--- src/rtl/uart_tx_arbiter.sv ---
// Round-robin byte arbiter feeding a single UART transmitter, with done-timeout
// supervision and idle-only baud divisor updates.
module uart_tx_arbiter #(
   parameter int CLK_HZ      = 50000000,
   parameter int TIMEOUT_CYC = 2000000,
   parameter int DIV_W       = 16
) (
   input  logic             CLOCK_50,
   input  logic             reset_n,
   input  logic             uart_en,
   input  logic             tx_en,
   input  logic [1:0]       baud_sel,
   input  logic             req0_valid,
   input  logic [7:0]       req0_data,
   output logic             req0_ready,
   input  logic             req1_valid,
   input  logic [7:0]       req1_data,
   output logic             req1_ready,
   output logic             tx_start,
   output logic [7:0]       tx_data,
   input  logic             tx_busy,
   input  logic             tx_done,
   output logic [DIV_W-1:0] baud_div,
   output logic             baud_update,
   output logic [1:0]       grant,
   output logic             err_timeout
);

   localparam logic [1:0] S_IDLE   = 2'd0;
   localparam logic [1:0] S_ACCEPT = 2'd1;
   localparam logic [1:0] S_START  = 2'd2;
   localparam logic [1:0] S_WAIT   = 2'd3;

   localparam int CNT_W = (TIMEOUT_CYC < 2) ? 1 : $clog2(TIMEOUT_CYC + 1);
   localparam logic [CNT_W-1:0] TO_LAST = CNT_W'(TIMEOUT_CYC - 1);

   function automatic logic [DIV_W-1:0] div_of(input logic [1:0] sel);
      case (sel)
         2'b00:   div_of = DIV_W'(CLK_HZ / 4800);
         2'b01:   div_of = DIV_W'(CLK_HZ / 9600);
         2'b10:   div_of = DIV_W'(CLK_HZ / 57600);
         default: div_of = DIV_W'(CLK_HZ / 115200);
      endcase
   endfunction

   logic [1:0]       state_q, state_d;
   logic [1:0]       grant_q, grant_d;
   logic             rr_q, rr_d;
   logic [7:0]       tx_data_q, tx_data_d;
   logic [CNT_W-1:0] cnt_q, cnt_d;
   logic             err_q, err_d;
   logic [DIV_W-1:0] baud_div_q, baud_div_d;
   logic             baud_upd_q, baud_upd_d;
   logic [DIV_W-1:0] sel_div;
   logic             pick1;

   // Transmitter busy is informational; sequencing relies on the done pulse.
   logic unused_busy;
   assign unused_busy = tx_busy;

   assign sel_div = div_of(baud_sel);
   // rr_q=1 means req1 wins a tie.
   assign pick1   = req1_valid & (~req0_valid | rr_q);

   always_comb begin
      state_d    = state_q;
      grant_d    = grant_q;
      rr_d       = rr_q;
      tx_data_d  = tx_data_q;
      cnt_d      = cnt_q;
      err_d      = err_q;
      baud_div_d = baud_div_q;
      baud_upd_d = 1'b0;

      case (state_q)
         S_IDLE: begin
            if (uart_en && tx_en && (req0_valid || req1_valid)) begin
               state_d = S_ACCEPT;
               grant_d = pick1 ? 2'b10 : 2'b01;
            end
            if (sel_div != baud_div_q) begin
               baud_div_d = sel_div;
               baud_upd_d = 1'b1;
            end
         end
         S_ACCEPT: begin
            tx_data_d = grant_q[1] ? req1_data : req0_data;
            rr_d      = grant_q[0];
            state_d   = S_START;
         end
         S_START: begin
            cnt_d   = '0;
            state_d = S_WAIT;
         end
         S_WAIT: begin
            cnt_d = cnt_q + 1'b1;
            // A done arriving on the timeout cycle completes the byte normally.
            if (tx_done) begin
               state_d = S_IDLE;
               grant_d = 2'b00;
            end else if (cnt_d >= TO_LAST) begin
               err_d   = 1'b1;
               state_d = S_IDLE;
               grant_d = 2'b00;
            end
         end
         default: begin
            state_d = S_IDLE;
            grant_d = 2'b00;
         end
      endcase

      // Soft reset of the sequencer; the pointer and the divisor survive it.
      if (!uart_en) begin
         state_d = S_IDLE;
         grant_d = 2'b00;
         err_d   = 1'b0;
         rr_d    = rr_q;
      end
   end

   always_ff @(posedge CLOCK_50) begin
      if (!reset_n) begin
         state_q    <= S_IDLE;
         grant_q    <= 2'b00;
         rr_q       <= 1'b0;
         tx_data_q  <= 8'h00;
         cnt_q      <= '0;
         err_q      <= 1'b0;
         baud_div_q <= div_of(2'b01);
         baud_upd_q <= 1'b0;
      end else begin
         state_q    <= state_d;
         grant_q    <= grant_d;
         rr_q       <= rr_d;
         tx_data_q  <= tx_data_d;
         cnt_q      <= cnt_d;
         err_q      <= err_d;
         baud_div_q <= baud_div_d;
         baud_upd_q <= baud_upd_d;
      end
   end

   assign req0_ready  = (state_q == S_ACCEPT) & grant_q[0];
   assign req1_ready  = (state_q == S_ACCEPT) & grant_q[1];
   assign tx_start    = (state_q == S_START);
   assign tx_data     = tx_data_q;
   assign grant       = grant_q;
   assign err_timeout = err_q;
   assign baud_div    = baud_div_q;
   assign baud_update = baud_upd_q;

endmodule

--- config.mk ---
export PLATFORM = asap7
export DESIGN_NAME = uart_tx_arbiter
export DESIGN_NICKNAME = d
export VERILOG_FILES = /design/src/rtl/uart_tx_arbiter.sv
export SDC_FILE = /design/constraint.sdc
export NUM_CORES = 1
export LEC_CHECK = 0
export BUFFER_PORTS_ARGS = -buffer_cell BUFx4_ASAP7_75t_R
export CAP_MARGIN = 15
export CORE_MARGIN = 1
export CORE_UTILIZATION = 50
export CORNER = BC
export CTS_CLUSTER_SIZE = 10
export DETAILED_ROUTE_END_ITERATION = 12
export PLACE_DENSITY = 0.74
export SYNTH_ARGS = -nofsm -noshare
export SYNTH_HDL_FRONTEND = slang
export SYNTH_SLANG_ARGS = --single-unit
--- constraint.sdc ---
# times in ps, capacitances in fF
create_clock -name CLOCK_50 -period 540 [get_ports CLOCK_50]
set_input_delay 162 -clock CLOCK_50 [delete_from_list [all_inputs] [get_ports CLOCK_50]]
set_output_delay 162 -clock CLOCK_50 [all_outputs]
set_load 1 [all_outputs]
# Word level (Yosys, flattened, before mapping)

Index checks and enable logic that the tools add are counted.

Input bits: 26
Output and inout bits: 31
Flip-flop bits (word level): 52
Word-level logic and storage cells: 49

Bitwise operators: 6
Magnitude comparators: 1
Multiplexer cells: 11
Add/subtract/negate cells: 1
Reductions and logical operators: 14
Eq/ne operators: 8

Operators with widths:

| kind                                                            | count |
|---|---|
| 14-bit one-hot mux with 3 select lines                          | 1 |
| 21-bit one-hot mux with 2 select lines                          | 1 |
| 21-bit by 1-bit adder with 21-bit output, second input constant | 1 |
| 21-bit greater-or-equal comparator, second input constant       | 1 |
| 16-bit inequality test                                          | 1 |
| 2-bit 2-to-1 mux                                                | 5 |
| 2-bit AND reduction                                             | 5 |
| 8-bit 2-to-1 mux                                                | 1 |
| 2-bit one-hot mux with 4 select lines                           | 1 |
| 2-bit == test, second input constant                            | 3 |
| 3-bit AND reduction                                             | 2 |
| 2-bit by 1-bit == test with 1-bit output, second input constant | 2 |
| 2-bit logical NOT                                               | 2 |
| 2-bit one-hot mux with 2 select lines                           | 1 |
| 2-bit nonzero test                                              | 2 |
| 1-bit AND                                                       | 3 |
| 3-bit inequality test, second input constant                    | 1 |
| 1-bit logical AND                                               | 2 |
| 2-bit inequality test, second input constant                    | 1 |
| 1-bit inverter                                                  | 2 |
| 1-bit logical OR                                                | 1 |
| 1-bit 2-to-1 mux                                                | 1 |
| 1-bit bitwise OR                                                | 1 |

# Depth between registers and ports, before layout

Gate-level depths: netlist of run 1.

Word-level depth: 6
Gate-level depth with buffers: 9
Gate-level depth less buffers: 7

# Worst setup path before layout of run 1

Ideal clock, no wire load.

Path type: input -> register
From: in baud_sel[1]
To: reg baud_div_q[11], in the netlist baud_div[11]
Required time: 524.8 ps
Stages on the path: 8
Slack: 187.8 ps
Setup time: 15.2 ps
Arrival time: 337.0 ps
Path buffers: 2
Cells stage by stage: BUFx2 XNOR2x2 AND3x1 OA211x2 AOI21x1 OA31x2 BUFx2 OA211x2

Word-level cells in the longest chain between the ends: 4
Elaborated cells on any way between the ends: 6
Classes of those cells: eq/ne: 3; mux: 1; reduce/logical: 2

Ends and longest elaborated chain:

| what                                        | RTL line | source |
|---|---|---|
| start, declared                             | 12       | `input logic [1:0] baud_sel,` |
| 2-bit == test, or another cell as far along | 38       | `case (sel)` |
| 14-bit one-hot mux with 3 select lines (*)  | 38       |  |
| 16-bit inequality test                      | 81       | `if (sel_div != baud_div_q) begin` |
| 2-bit AND reduction (no line)               | -        |  |
| end signal, assigned                        | 130      | `baud_div_q <= div_of(2'b01);` |
| end signal, assigned                        | 139      | `baud_div_q <= baud_div_d;` |
| end, declared                               | 52       | `logic [DIV_W-1:0] baud_div_q, baud_div_d;` |

Every way passes the cells marked *; elsewhere a longest branch is shown, timed or not.
A chain may end at the register's enable or synchronous reset.

# Final worst setup path of run 1

From: reg state_q[1]
To: out tx_start

Word-level cells in the longest chain between the ends: 1

Ends and longest elaborated chain:

| what                   | RTL line | source |
|---|---|---|
| start, declared        | 46       | `logic [1:0] state_q, state_d;` |
| start signal, assigned | 133      | `state_q <= state_d;` |
| 2-bit == test          | 146      | `assign tx_start = (state_q == S_START);` |
| end, declared          | 19       | `output logic tx_start,` |

No other way between the ends.

==> results.sh, run 1 <==
export IMPL_status="finished clean"
export IMPL_htreeDepth=2
export IMPL_clkTransAtPathRegs_ps=31
export IMPL_fp_dieH_um=10.74
export IMPL_n_antenna_cell=0
export IMPL_die_area_um2=115.3
export IMPL_ioPinCount=57
export IMPL_nets=385
export IMPL_instances_no_fill=424
export IMPL_grt_pass1_wl_um=1175
export IMPL_maxSlewViolCount=0
export IMPL_yosysUniqueCellTypes=30
export IMPL_min_from="err_timeout$_SDFFE_PN0P_"
export IMPL_path_cells="BUFx3 > INVx1 > AND2x2 > BUFx4"
export IMPL_fillCellCount=419
export IMPL_synth_seq_area_share_pct=34.36
export IMPL_hold_violations=0
export IMPL_period_share_pct=69.59
export IMPL_relSlewSlack_pct=69.82
export IMPL_end_kind="output pin"
export IMPL_fmax_ghz=2.661
export IMPL_dp_cells=416
export IMPL_hold_path_class="reg -> reg"
export IMPL_preCtsSetupSlack_ps=176.9
export IMPL_viasPerCell=6.724
export IMPL_slowest_stage="INVx1"
export IMPL_hold_depth=1
export IMPL_drive_gt1_share_pct=37.50
export IMPL_die_x_um=10.74
export IMPL_period_minus_slack_ps=375.8
export IMPL_critPathMaxStageDelay_ps=41
export IMPL_postCtsSetupRepairBufs=0
export IMPL_rows=32
export IMPL_drc_errors=0
export IMPL_leakagePower_nw=28.10
export IMPL_syn_area_um2=38.19
export IMPL_rsz0062_at_grt="no"
export IMPL_clock_power_share_pct=26.6
export IMPL_setup_viol_count_final=0
export IMPL_worst_pin_slew_ps=96.59
export IMPL_ys_ff_latch=45
export IMPL_cp_top_family="buffers and inverters"
export IMPL_drtAntennaViolNets=0
export IMPL_worst_path_buf_inv=3
export IMPL_coreArea_um2=75.12
export IMPL_cts_resized_gates=0
export IMPL_io_buffers=52
export IMPL_p_sw_share_pct=26.08
export IMPL_routedWlPerCell_um=1.696
export IMPL_power_switching_mw=0.06117
export IMPL_synth_area_per_cell_um2=0.1179
export IMPL_via_count=2851
export IMPL_drt_wl_total_um=719
export IMPL_multi_input_area_um2=21.05
export IMPL_dp_hpwl_um=524.9
export IMPL_finish_utilization_pct=58.73
export IMPL_seq_power_share_pct=56.0
export IMPL_ys_warn_count=1
export IMPL_combinationalPowerShare_pct=17.4
export IMPL_r2r_end="err_timeout$_SDFFE_PN0P_"
export IMPL_tns_ps=0
export IMPL_firstDrtPassIters=3
export IMPL_grt_max_degree=38
export IMPL_clock_root_buffer="BUFx2"
export IMPL_first_iter_violations=88
export IMPL_grt_usage_pct=7.825
export IMPL_grt_pass1_vias=2757
export IMPL_power_density_nw_per_um2=5316
export IMPL_start_util_pct=50.83
export IMPL_gp_congestion=0.5664
export IMPL_cts_tree="built"
export IMPL_maxCapViolCount=0
export IMPL_clk_latency_ps=41
export IMPL_reg2reg_from="cnt_q[7]$_SDFFE_PN0P_"
export IMPL_areaGrowthSynthToFinish_pct=15.54
export IMPL_cp_max_fo=37
export IMPL_fin_ws_ps=164.2
export IMPL_total_power_mw=0.2345
export IMPL_cp_start_kind="flip-flop"
export IMPL_register_area_um2=13.12
export IMPL_worstSetupPathType="reg -> out"
export IMPL_peakVddDrop_v=0.001401
export IMPL_required_ps=378
export IMPL_cts_sinks=45
export IMPL_cts_buffers=5
export IMPL_cts_buffer_depth=2
export IMPL_reg2regPathDepth=7
export IMPL_cp_arrival_ps=214
export IMPL_min_delay_worst_endpoint="err_timeout$_SDFFE_PN0P_"
export IMPL_intPower_mw=0.1733
export IMPL_ctsHoldBuffers=0
export IMPL_reg2reg_setup_slack_ps=254
export IMPL_grt_overflow=0
export IMPL_finClkSkew_ps=4.209
export IMPL_syn_inst=324
[worst max-delay path by stage]
stage | slack (ps) | to | depth (start not counted) | startpoint
3_5_place_dp | 177 | baud_div[9]$_SDFFE_PN0P_ | 8 | baud_sel[1]
4_1_cts | 162 | tx_start | 4 | state_q[1]$_SDFFE_PN0P_
2_1_floorplan | 188 | baud_div[11]$_SDFFE_PN0P_ | 8 | baud_sel[1]
5_1_grt | 152 | tx_start | 4 | state_q[1]$_SDFFE_PN0P_
6_report | 164 | tx_start | 4 | state_q[1]$_SDFFE_PN0P_
3_3_place_gp | 178 | baud_div[9]$_SDFFE_PN0P_ | 8 | baud_sel[1]
[sequential cells by signal (all words and copies together), names as in the netlist]
name,cells
grant,2
rr_q,1
baud_div,9
tx_data,8
err_timeout,1
cnt_q,21
state_q,2
baud_update,1
[synthesized netlist by cell type, drive strengths merged]
library cell,instances,area share [%]
AND2,28,6.4
AND3,16,3.7
AND4,4,1.1
AO21,27,6.2
AO22,3,1.0
AO221,1,0.38
AO32,4,1.2
AOI21,5,1.5
AOI211,1,0.46
BUF,27,5.3
DFFHQN,45,34
INV,44,5.0
NAND2,9,2.1
NOR2,15,3.4
NOR3,2,0.84
OA21,14,3.7
OA211,19,5.8
OA22,1,0.38
OA31,1,0.57
OAI21,15,4.6
OAI22,2,0.76
OR2,5,1.1
OR3,16,3.7
OR4,6,1.6
OR5,8,2.4
TIELO,1,0.11
XNOR2,3,1.3
XOR2,2,0.84
[cells by family after synthesis]
kind of cell | share of synthesized area (%)
simple gates | 26.38
compound gates | 26.65
buf+inv | 10.39
flops | 34.36
xor+xnor | 2.100
other cells | 0.1145
[final cells by class]
cell class | count | share of cell area [%]
inverters | 44 | 4.362
flip-flops and latches | 45 | 29.74
clock buffers | 7 | 1.256
clock inverters | 1 | 0.1652
repair buffers | 53 | 12.23
tie cells | 3 | 0.2974
well taps | 64 | 4.230
multi-input cells | 207 | 47.72
[routing by layer]
layer	vias up	wire length, um	track usage [%]	share of wire [%]
M3	129	352	16.00	49
M6	0	0	0	0
M4	38	53	3.121	7.4
M1	1174	-	-	-
M5	0	34	2.758	4.7
M7	-	0	0	0
M2	1510	279	16.31	39
[stage by stage]
step	cell area (um2)	hold WS, ps
floorplan	38.27	35.22
global placement	43.49	36.33
detailed placement	43.49	37.01
CTS	44.12	38.59
global route	44.12	39.52
finish	44.12	38.74
[cells in the final DEF, fill, tap and decap left out, types with 2 or more instances in the layout]
| cell type | Yosys | routed |
|---|---|---|
| BUFx2 | 26 | 6 |
| AND2x2 | 28 | 28 |
| AO32x1 | 4 | 4 |
| AND3x1 | 16 | 16 |
| OAI22x1 | 2 | 2 |
| INVx1 | 44 | 44 |
| AO22x1 | 3 | 3 |
| AND4x1 | 4 | 4 |
| OR2x2 | 5 | 5 |
| AO21x1 | 27 | 27 |
| OR4x1 | 6 | 6 |
| NOR2x1 | 15 | 15 |
| AOI21x1 | 5 | 5 |
| OAI21x1 | 15 | 15 |
| XNOR2x2 | 3 | 3 |
| NOR3x1 | 2 | 2 |
| NAND2x1 | 9 | 9 |
| OA21x2 | 14 | 14 |
| OA211x2 | 19 | 19 |
| BUFx4 | 0 | 52 |
| TIELOx1 | 1 | 3 |
| XOR2x2 | 2 | 2 |
| OR3x1 | 15 | 15 |
| DFFHQNx1 | 45 | 45 |
| OR5x1 | 8 | 8 |
[power by group through the flow]
stage	Clock (mW)	Combinational, mW	Sequential (mW)
2_1_floorplan	0	0.0277	0.136
3_3_place_gp	0	0.0404	0.136
3_5_place_dp	0	0.0408	0.136
4_1_cts	0.0625	0.0408	0.131
5_1_grt	0.0661	0.0424	0.132
6_report	0.0625	0.0407	0.131
Note: power is estimated with default switching activity, not from simulation.
==> run 2: changes to the inputs <==
Settings changed: ABC_AREA from default to 1, PLACE_DENSITY 0.74 to 0.73.
Clock period 540 ps to 360 ps, I/O delays scaled along.
==> run 2 against run 1 <==
Net effect: critical path depth shrank 1; setup slack lost 100 ps; sequential cell count is the same; sequential share of layout area shrank 3.7 points; critical path type unchanged; highest routed layer unchanged.
==> results.sh, run 2 <==
export IMPL_fillCellCount=503
export IMPL_n_antenna_cell=0
export IMPL_cp_start_kind="flip-flop"
export IMPL_firstDrtPassIters=3
export IMPL_finClkSkew_ps=4.220
export IMPL_postSynth_asyncResetShare_pct=0
export IMPL_layout_commonest_cell="INVx1"
export IMPL_cts_tree="built"
export IMPL_clock_root_buffer="BUFx2"
export IMPL_worstSetupEndpoint="req0_ready"
export IMPL_min_from="baud_div[4]$_SDFFE_PN1P_"
export IMPL_nets=445
export IMPL_critPathMaxStageDelay_ps=79
export IMPL_routedWlPerCell_um=1.634
export IMPL_status="finished clean"
export IMPL_hold_path_class="reg -> reg"
export IMPL_cp_arrival_ps=193
export IMPL_synth_main_ff_cell="DFFHQNx1"
export IMPL_path_cells="BUFx3 > AND3x1 > BUFx4"
export IMPL_period_share_pct=83.50
export IMPL_first_iter_violations=37
export IMPL_ys_top_cells_by_count="INVx1 (60), DFFHQNx1 (45), NOR2x1 (41), AND2x2 (35), NAND2x1 (31)"
export IMPL_fmax_ghz=3.327
export IMPL_reg2regPathDepth=13
export IMPL_htreeDepth=2
export IMPL_hold_violations=0
export IMPL_grt_usage_pct=7.904
export IMPL_via_count=3088
export IMPL_end_kind="output pin"
export IMPL_postCtsSetupRepairBufs=0
export IMPL_clkTransAtPathRegs_ps=29
export IMPL_reg2reg_from="cnt_q[1]$_SDFFE_PN0P_"
export IMPL_grt_pass1_vias=3066
export IMPL_drc_errors=0
export IMPL_ys_ff_latch=45
export IMPL_total_power_mw=0.3616
export IMPL_cp_depth=3
export IMPL_coreArea_um2=85.26
export IMPL_cp_top_family="flip-flops"
export IMPL_drt_wl_total_um=796
export IMPL_r2r_end="grant[1]$_SDFFE_PN0P_"
export IMPL_regMostFlops="cnt_q"
export IMPL_synth_top_cell_area_share_pct=30.19
export IMPL_synth_area_per_cell_um2=0.1162
export IMPL_relSlewSlack_pct=71.53
export IMPL_cts_buffer_depth=2
export IMPL_tns_ps=0
export IMPL_grt_max_degree=35
export IMPL_yosysUniqueCellTypes=28
export IMPL_maxCapViolCount=0
export IMPL_slowest_stage="DFFHQNx1"
export IMPL_rows=34
export IMPL_areaGrowthSynthToFinish_pct=15.87
export IMPL_synth_area_leader_cell="DFFHQNx1"
export IMPL_clk_latency_ps=41
export IMPL_worst_path_buf_inv=2
export IMPL_synth_area_top_cells="DFFHQNx1 (30%), NOR2x1 (8.3%), AND2x2 (7.0%), NAND2x1 (6.2%), INVx1 (6.0%)"
export IMPL_cts_sinks=45
export IMPL_yosysMostFrequentCell="INVx1"
export IMPL_grt_overflow=0
export IMPL_syn_inst=374
export IMPL_ioPinCount=57
export IMPL_ctsHoldBuffers=0
export IMPL_drive_gt1_share_pct=35.80
export IMPL_period_minus_slack_ps=300.6
export IMPL_maxSlewViolCount=0
export IMPL_cts_resized_gates=0
export IMPL_syn_area_um2=43.46
export IMPL_cp_startpoint="state_q[1]$_SDFFE_PN0P_"
export IMPL_cp_max_fo=17
export IMPL_drtAntennaViolNets=0
export IMPL_most_common_layout_cells="INVx1 (60), BUFx4 (52), DFFHQNx1 (45), NOR2x1 (41), AND2x2 (35)"
export IMPL_cts_buffers=5
export IMPL_fp_dieH_um=11.32
export IMPL_reg2reg_setup_slack_ps=83
export IMPL_worstSetupPathType="reg -> out"
export IMPL_die_x_um=11.32
export IMPL_required_ps=252
export IMPL_setup_viol_count_final=0
export IMPL_gp_congestion=0.5356
export IMPL_largest_register_ffs=21
export IMPL_ys_warn_count=1
export IMPL_die_area_um2=128.2
export IMPL_grt_pass1_wl_um=1312
export IMPL_rsz0062_at_grt="no"
export IMPL_viasPerCell=6.341
export IMPL_synth_seq_area_share_pct=30.19
export IMPL_worst_pin_slew_ps=91.11
export IMPL_leakagePower_nw=31.47
export IMPL_dp_hpwl_um=620
export IMPL_io_buffers=52
export IMPL_finish_utilization_pct=59.06
export IMPL_peakVddDrop_v=0.002069
export IMPL_start_util_pct=50.97
export IMPL_power_density_nw_per_um2=7180
-- run 2: cell count changes after synthesis, sizes merged, moves of 7 or more --
cell   delta
AND3      -7
NAND2    +27
BUF      -10
NOR2     +38
INV      +19
OR3      -16
AND2      +7
OR5       -7
-- run 2: final cells by class --
| cell class | instances | area (um2) | share of cell area, % |
|---|---|---|---|
| tap | 68 | 1.983 | 3.937 |
| tie | 3 | 0.1312 | 0.2606 |
| inverter | 63 | 2.799 | 5.559 |
| multi-input combinational | 248 | 26.26 | 52.14 |
| clock buffer | 6 | 0.5978 | 1.187 |
| sequential | 45 | 13.12 | 26.06 |
| timing repair buffer | 53 | 5.395 | 10.71 |
| clock inverter | 1 | 0.07290 | 0.1448 |
-- run 2: metal layers --
layer	global-route usage (%)	wire length [um]
M7	0	0
M6	0	0
M5	1.965	33
M4	2.827	59
M3	16.14	386
M2	17.47	317
-- run 2: report_power, final --
part / internal [mW] / switching, mW / leakage (nW)
combinational: 0.0342 / 0.0263 / 23.7
sequential: 0.194 / 0.00431 / 7.30
clock: 0.0395 / 0.0629 / 0.495
total: 0.268 / 0.0935 / 31.5
-- run 2: how the worst min path moves through the flow --
stage | end | slack [ps] | depth (start not counted)
finish | baud_div[4]$_SDFFE_PN1P_ | 36 | 1
global route | baud_div[4]$_SDFFE_PN1P_ | 38 | 1
detailed placement | baud_div[4]$_SDFFE_PN1P_ | 36 | 1
CTS | baud_div[4]$_SDFFE_PN1P_ | 37 | 1
floorplan | baud_div[4]$_SDFFE_PN1P_ | 34 | 1
global placement | baud_div[4]$_SDFFE_PN1P_ | 35 | 1
-- run 2: cell families (layout without fill, tap and decap cells) --
group,count (synthesis),count (layout),share of synthesized area [%]
other,1,3,0.1006
buffers and inverters,80,123,9.292
DFF,45,45,30.19
and+or+nand+nor,150,150,34.92
xor gates and xnor gates,6,6,2.248
AOI/OAI and AO/OA,92,92,23.25
-- run 2: per-stage QoR --
stage,hold WS (ps),area (um2),setup slack [ps],std cells
after floorplan,34.02,43.55,68.52,376
after global placement,34.74,49.69,45.83,480
after detailed placement,35.57,49.69,45.42,480
after CTS,36.67,50.36,55.56,487
after global routing,38.34,50.36,48.10,487
final,36.14,50.36,59.39,487
